[src/rtl/issue_scheduler.sv]
// Out-of-order issue queue: age-matrix oldest-ready select with tag-broadcast wakeup,
// feeding a single held output register toward register read.
module issue_scheduler #(
    parameter int ENTRIES   = 8,
    parameter int PREG_W    = 6,
    parameter int NUM_WB    = 4,
    parameter int PAYLOAD_W = 32
) (
    input  logic                       clk,
    input  logic                       rst,
    input  logic                       flush,
    input  logic                       disp_valid,
    output logic                       disp_ready,
    input  logic [PREG_W-1:0]          disp_src1,
    input  logic [PREG_W-1:0]          disp_src2,
    input  logic                       disp_src1_rdy,
    input  logic                       disp_src2_rdy,
    input  logic [PREG_W-1:0]          disp_dst,
    input  logic [PAYLOAD_W-1:0]       disp_payload,
    input  logic [NUM_WB-1:0]          wake_valid,
    input  logic [NUM_WB*PREG_W-1:0]   wake_tag,
    output logic                       sel_valid,
    input  logic                       sel_ready,
    output logic [PREG_W-1:0]          sel_src1,
    output logic [PREG_W-1:0]          sel_src2,
    output logic [PREG_W-1:0]          sel_dst,
    output logic [PAYLOAD_W-1:0]       sel_payload,
    output logic [$clog2(ENTRIES):0]   occupancy
);
    localparam int IDX_W = $clog2(ENTRIES);
    localparam int CNT_W = IDX_W + 1;

    logic [ENTRIES-1:0]   valid_q, s1_rdy_q, s2_rdy_q, eligible, blocked;
    logic [PREG_W-1:0]    src1_q    [ENTRIES];
    logic [PREG_W-1:0]    src2_q    [ENTRIES];
    logic [PREG_W-1:0]    dst_q     [ENTRIES];
    logic [PAYLOAD_W-1:0] payload_q [ENTRIES];
    logic [ENTRIES-1:0]   age_q     [ENTRIES];
    logic [IDX_W-1:0]     alloc_idx, pick_idx;
    logic                 pick_found, alloc, load;

    function automatic logic tag_hit(input logic [PREG_W-1:0] tag,
                                     input logic [NUM_WB-1:0] wv,
                                     input logic [NUM_WB*PREG_W-1:0] wt);
        logic hit;
        hit = 1'b0;
        for (int k = 0; k < NUM_WB; k++)
            if (wv[k] && (wt[k*PREG_W +: PREG_W] == tag)) hit = 1'b1;
        return hit;
    endfunction

    assign eligible   = valid_q & s1_rdy_q & s2_rdy_q;
    assign disp_ready = (occupancy < CNT_W'(ENTRIES));
    assign alloc      = disp_valid & disp_ready & ~flush;
    assign load       = pick_found & (~sel_valid | sel_ready) & ~flush;

    always_comb begin
        alloc_idx = '0;
        for (int i = ENTRIES - 1; i >= 0; i--)
            if (!valid_q[i]) alloc_idx = IDX_W'(i);
    end

    // age_q[j][i] set means j is older than i; an entry is blocked by any older eligible one
    always_comb begin
        blocked = '0;
        for (int i = 0; i < ENTRIES; i++)
            for (int j = 0; j < ENTRIES; j++)
                if (eligible[j] && age_q[j][i]) blocked[i] = 1'b1;
    end

    always_comb begin
        pick_found = 1'b0;
        pick_idx   = '0;
        for (int i = 0; i < ENTRIES; i++)
            if (eligible[i] && !blocked[i]) begin
                pick_found = 1'b1;
                pick_idx   = IDX_W'(i);
            end
    end

    always_ff @(posedge clk or negedge rst) begin
        if (!rst) begin
            valid_q  <= '0;
            s1_rdy_q <= '0;
            s2_rdy_q <= '0;
            for (int i = 0; i < ENTRIES; i++) begin
                src1_q[i]    <= '0;
                src2_q[i]    <= '0;
                dst_q[i]     <= '0;
                payload_q[i] <= '0;
                age_q[i]     <= '0;
            end
        end else begin
            for (int i = 0; i < ENTRIES; i++)
                if (valid_q[i]) begin
                    if (tag_hit(src1_q[i], wake_valid, wake_tag)) s1_rdy_q[i] <= 1'b1;
                    if (tag_hit(src2_q[i], wake_valid, wake_tag)) s2_rdy_q[i] <= 1'b1;
                end
            if (flush) begin
                valid_q <= '0;
            end else begin
                if (load) valid_q[pick_idx] <= 1'b0;
                if (alloc) begin
                    valid_q[alloc_idx]   <= 1'b1;
                    src1_q[alloc_idx]    <= disp_src1;
                    src2_q[alloc_idx]    <= disp_src2;
                    dst_q[alloc_idx]     <= disp_dst;
                    payload_q[alloc_idx] <= disp_payload;
                    s1_rdy_q[alloc_idx]  <= disp_src1_rdy | tag_hit(disp_src1, wake_valid, wake_tag);
                    s2_rdy_q[alloc_idx]  <= disp_src2_rdy | tag_hit(disp_src2, wake_valid, wake_tag);
                    age_q[alloc_idx]     <= '0;
                    for (int j = 0; j < ENTRIES; j++)
                        age_q[j][alloc_idx] <= valid_q[j];
                end
            end
        end
    end

    always_ff @(posedge clk or negedge rst) begin
        if (!rst) begin
            sel_valid   <= 1'b0;
            sel_src1    <= '0;
            sel_src2    <= '0;
            sel_dst     <= '0;
            sel_payload <= '0;
            occupancy   <= '0;
        end else if (flush) begin
            sel_valid <= 1'b0;
            occupancy <= '0;
        end else begin
            occupancy <= occupancy + CNT_W'(alloc) - CNT_W'(load);
            if (load) begin
                sel_valid   <= 1'b1;
                sel_src1    <= src1_q[pick_idx];
                sel_src2    <= src2_q[pick_idx];
                sel_dst     <= dst_q[pick_idx];
                sel_payload <= payload_q[pick_idx];
            end else if (sel_ready) begin
                sel_valid <= 1'b0;
            end
        end
    end
endmodule
[config.mk]
export PLATFORM = ihp-sg13g2
export DESIGN_NAME = issue_scheduler
export DESIGN_NICKNAME = d
export VERILOG_FILES = /design/src/rtl/issue_scheduler.sv
export SDC_FILE = /design/constraint.sdc
export NUM_CORES = 2
export LEC_CHECK = 0
export BUFFER_PORTS_ARGS = -buffer_cell sg13g2_buf_2
export CORE_MARGIN = 20
export CORE_UTILIZATION = 55
export CTS_CLUSTER_SIZE = 7
export DETAILED_ROUTE_END_ITERATION = 8
export GPL_TIMING_DRIVEN = 1
export PLACE_DENSITY = 0.84
export SLEW_MARGIN = 15
export SYNTH_ARGS = -nofsm -noshare
export SYNTH_HDL_FRONTEND = slang
export SYNTH_SLANG_ARGS = --single-unit
[constraint.sdc]
create_clock -name clk -period 1.6 [get_ports clk]
set_input_delay 0.08 -clock clk [delete_from_list [all_inputs] [get_ports clk]]
set_output_delay 0.08 -clock clk [all_outputs]
set_load 0.01 [all_outputs]
==> results_tabular.tex <==
\begin{tabular}{lr}
\hline
Metric & Value \\
\hline
\multicolumn{2}{l}{\textbf{Setup path}} \\
Req. time, crit path & 1.81 ns \\
Cell with the biggest individual delay on the critical path & a221oi\_1 \\
Slowest cell delay on critical path & 0.35 ns \\
Critical path data arrival time & 2.62 ns \\
Critical path startpoint category & flip-flop \\
Setup slack on the worst flop-to-flop path & -0.81 ns \\
Chain of cells forming the critical path & nand3\_1 > nor3\_2 > nand4\_1 > a221oi\_1 > buf\_4 > buf\_16 > a22oi\_1 > a21o\_1 > a221oi\_1 > buf\_2 > a21o\_1 \\
Startpoint of the most critical register-to-register path & valid\_q[3] \\
Critical path fanouts, max & 7 \\
Sort of element at the end of the critical path & flip-flop \\
Length in cells of the worst reg-to-reg path & 11 \\
Worst r2r dst & sel\_payload[15] \\
Crit Path Category & flip-flop to flip-flop \\
\multicolumn{2}{l}{\textbf{Logic synthesis}} \\
Leading area contributor after synthesis & dfrbpq\_1 \\
Number of register bits inferred by synthesis & between 500 and 600 \\
Share of Yosys cell area claimed by the top area cell type & approximately 48\% \\
Netlist area before placement & 0.0550 mm\^{}2 \\
Post-synth top flop & dfrbpq\_1 \\
Fraction of the yosys area taken by sequential cells & 48.4\% \\
Synthesized netlist net count & 2928 \\
Yosys warnings & 1 \\
Synth Instances & $\sim$2800 \\
Synthesized area divided by synthesized cell count & 19.3 um\^{}2 \\
Top cells by area, synth & dfrbpq\_1 (48\%), mux2\_1 (14\%), xnor2\_1 (5.8\%) \\
Number of library cell types mapped by synthesis & 35 \\
\multicolumn{2}{l}{\textbf{Clock tree}} \\
Sink Count & 543 \\
TritonCTS buffer count & 95 \\
Clock latency reported for the late side of the worst-skew pair & 0.34 ns \\
H-Tree Depth & 4 \\
Max clock buf depth & 3 \\
Post-CTS clock slew at the launch and capture registers of the worst setup and hold paths & 0.03 ns \\
Root cell of the clock tree & buf\_16 \\
TritonCTS clock tree & done \\
\multicolumn{2}{l}{\textbf{Routing}} \\
Number of remaining DRC errors & 0 \\
Average wire per cell in the routed design & roughly 48 um \\
Iteration count of the initial detailed-routing pass & 5 \\
Detailed-routing wirelength on Metal2 & 74.2 mm \\
Final Routed Wirelength & between 150 and 200 mm \\
Routed wl Metal4 & 25.6 mm \\
DRT antenna net count & 0 \\
Via count & 28500 \\
Via count normalized by instance count & 8.26 \\
Metal3 layer wire length in the routed design & 65.1 mm \\
Initial drt markers & 3448 \\
\multicolumn{2}{l}{\textbf{Placed design}} \\
Post-DP HPWL & 97.3 mm \\
Setup Slack @ Placement & -0.637 ns \\
DP Area & 0.0591 mm\^{}2 \\
Port-buffer cells & 140 \\
Post-placement cell count & $\sim$3200 \\
Final weighted congestion in routability-driven placement & 0.573 \\
\multicolumn{2}{l}{\textbf{Floorplan}} \\
IO Pins & 141 \\
Number of rows in the core area & roughly 80 \\
Die H & 356 um \\
Core area & just under 0.1 mm\^{}2 \\
Well-Tap Cells & 0 \\
Area enclosed by the die boundary & 0.127 mm\^{}2 \\
Initial core utilization & 56.1\% \\
Width of the die & 356 um \\
\multicolumn{2}{l}{\textbf{Global routing}} \\
Overall routing resource usage & 15.0\% \\
Total gr overflow & 0 \\
Antenna violations before repair & 0 \\
Largest net degree at the start of global routing & 17 \\
Wire length of the first global-routing pass & 220 mm \\
Number of global-route vias before repair & approximately 26000 \\
\multicolumn{2}{l}{\textbf{Timing}} \\
Unrepaired setup endpoints after global routing & yes \\
Pins over their slew limit & 0 \\
Minimum clock period & 2.41 ns \\
Number of endpoints with negative hold slack in the final report & 0 \\
FMAX & 415 MHz \\
Slew of the pin with the lowest slew margin & 0.425 ns \\
Worst setup skew after layout & between 0.015 and 0.02 ns \\
Post-route worst hold slack & 0.0479 ns \\
Setup WS post-layout & -0.810 ns \\
Share of the clock period used by the worst path after layout & 151\% \\
Max-fanout violation count & 1 \\
Slew HR & 83.0\% \\
Final count of negative-setup-slack endpoints & between 300 and 400 \\
\multicolumn{2}{l}{\textbf{Final layout}} \\
Nets@finish & 3527 \\
Final cell count without fillers & around 3400 \\
Final core utilization & 70.1\% \\
Finished layout cell area & around 0.069 mm\^{}2 \\
Relative area change from synthesis to final layout & 24.9\% \\
N\_diodes & 0 \\
Fraction of layout cells with a size suffix above 1 & 21.2\% \\
\multicolumn{2}{l}{\textbf{Status}} \\
Run status & complete, but fails checks \\
Failing checks & max-fanout violations, negative setup slack \\
\multicolumn{2}{l}{\textbf{Min path}} \\
Endpoint of the worst hold path & payload\_q[96] \\
Launch instance of the worst min-delay path & disp\_payload[0] \\
Hold path depth & 2 \\
Worst hold path class & primary input to flip-flop \\
\multicolumn{2}{l}{\textbf{Power}} \\
Total power divided by cell area & 618 mW/mm\^{}2 \\
IR drop worst, VDD & 0.0115 V \\
Static leakage & $\sim$2600 nW \\
\multicolumn{2}{l}{\textbf{Job}} \\
Maximum capacitance violations & 0 \\
\hline
\end{tabular}
[layout by cell type, fill, tap and decap left out, types with 3 or more instances in the layout]
master	n
mux2_1	424
nand3_1	15
dfrbpq_2	19
dfrbpq_1	524
and3_1	4
nor2_1	131
nand2b_1	10
inv_1	47
nor4_2	7
nor4_1	89
dlygate4sd3_1	38
or2_1	4
nand2_2	9
a21o_1	117
and2_1	12
buf_16	164
and4_1	8
buf_1	370
nor2b_1	10
nor2_2	11
nand3b_1	6
nor3_1	14
xnor2_1	218
and3_2	5
a21oi_1	54
a221oi_1	52
buf_4	43
xor2_1	216
nor3_2	17
a21oi_2	48
nand4_1	103
or4_1	3
a22oi_1	156
buf_8	147
buf_2	254
nand2_1	23
o21ai_1	66
[repair_timing]
action                                 4_1_cts  5_1_grt
hold buffers                                38        0
pin swaps                                  152      126
endpoints found under the hold margin      272        0
setup buffers                               63       95
resized for setup                          217      185
setup endpoints to repair                  418      405
[power breakdown]
part | total, mW | internal (mW) | switching (mW)
combinational | 5.88 | 3.08 | 2.80
clock | 13.6 | 8.88 | 4.68
sequential | 23.0 | 21.3 | 1.66
total | 42.4 | 33.3 | 9.15
[cell families after synthesis]
logic type / share of synthesized area (%)
AOI/OAI and AO/OA: 9.95
xor gates and xnor gates: 11.5
buffers and inverters: 7.71
DFF: 48.4
muxes: 14.0
and+or+nand+nor: 8.47
[worst max path at each step]
stage | slack [ns] | startpoint | end | cells past startpoint
finish | -0.81 | valid_q[3] | sel_payload[15] | 11
CTS | -0.35 | valid_q[5] | sel_payload[16] | 11
global placement | -0.51 | valid_q[1] | sel_payload[16] | 10
detailed placement | -0.64 | valid_q[1] | sel_payload[8] | 11
global route | -0.81 | valid_q[3] | sel_payload[15] | 11
floorplan | -0.10 | valid_q[5] | sel_payload[22] | 14
[metal layers]
metal   GRT usage [%]  up-vias  part of all wire [%]
Metal5         0.0161        -                  0.64
Metal4           2.96      138                    15
Metal3           21.9     2981                    39
Metal2           37.0    13700                    45
Metal1              -    11600                     -
[layout make-up]
type	instances	area, um^2
Clock buffer	102	4450
Fill cell	3538	29200
Inverter	48	263
Multi-Input combinational cell	1840	24600
Sequential cell	543	26600
Timing Repair Buffer	914	12700
[synthesized netlist by cell type, types with 11 or more instances]
cell and count:
a21o_1 118, a21oi_1 102, a221oi_1 52, a22oi_1 156
and2_1 12, buf_1 266, buf_2 73, buf_4 49
buf_8 19, dfrbpq_1 543, inv_1 48, mux2_1 424
nand2_1 31, nand2b_1 11, nand3_1 15, nand4_1 103
nor2_1 142, nor2b_1 12, nor3_1 28, nor4_1 93
o21ai_1 66, xnor2_1 218, xor2_1 216
[flip-flops by register name, indices dropped and copies added, names as in the netlist]
register and flops:
sel_payload 32, sel_src2 6, age_q 64, s1_rdy_q 8
src2_q 48, sel_valid 1, payload_q 256, occupancy 4
src1_q 48, s2_rdy_q 8, sel_dst 6, dst_q 48
sel_src1 6, valid_q 8
[critical path, delay by kind of cell, from the launching register on]
kind,cells,cell delay (ns)
AO/OA/AOI/OAI,5,0.89
AND/OR/NAND/NOR,3,0.67
flip-flops,1,0.24
buffers and inverters,3,0.50
[per-stage QoR]
stage               TNS [ns]  total power [mW]
floorplan              -4.41              25.7
global placement      -50.17              27.4
detailed placement    -72.73              27.7
CTS                   -15.40              41.1
global route          -73.89              43.2
finish                -67.49              42.4
Note: power is estimated with default switching activity, not from simulation.
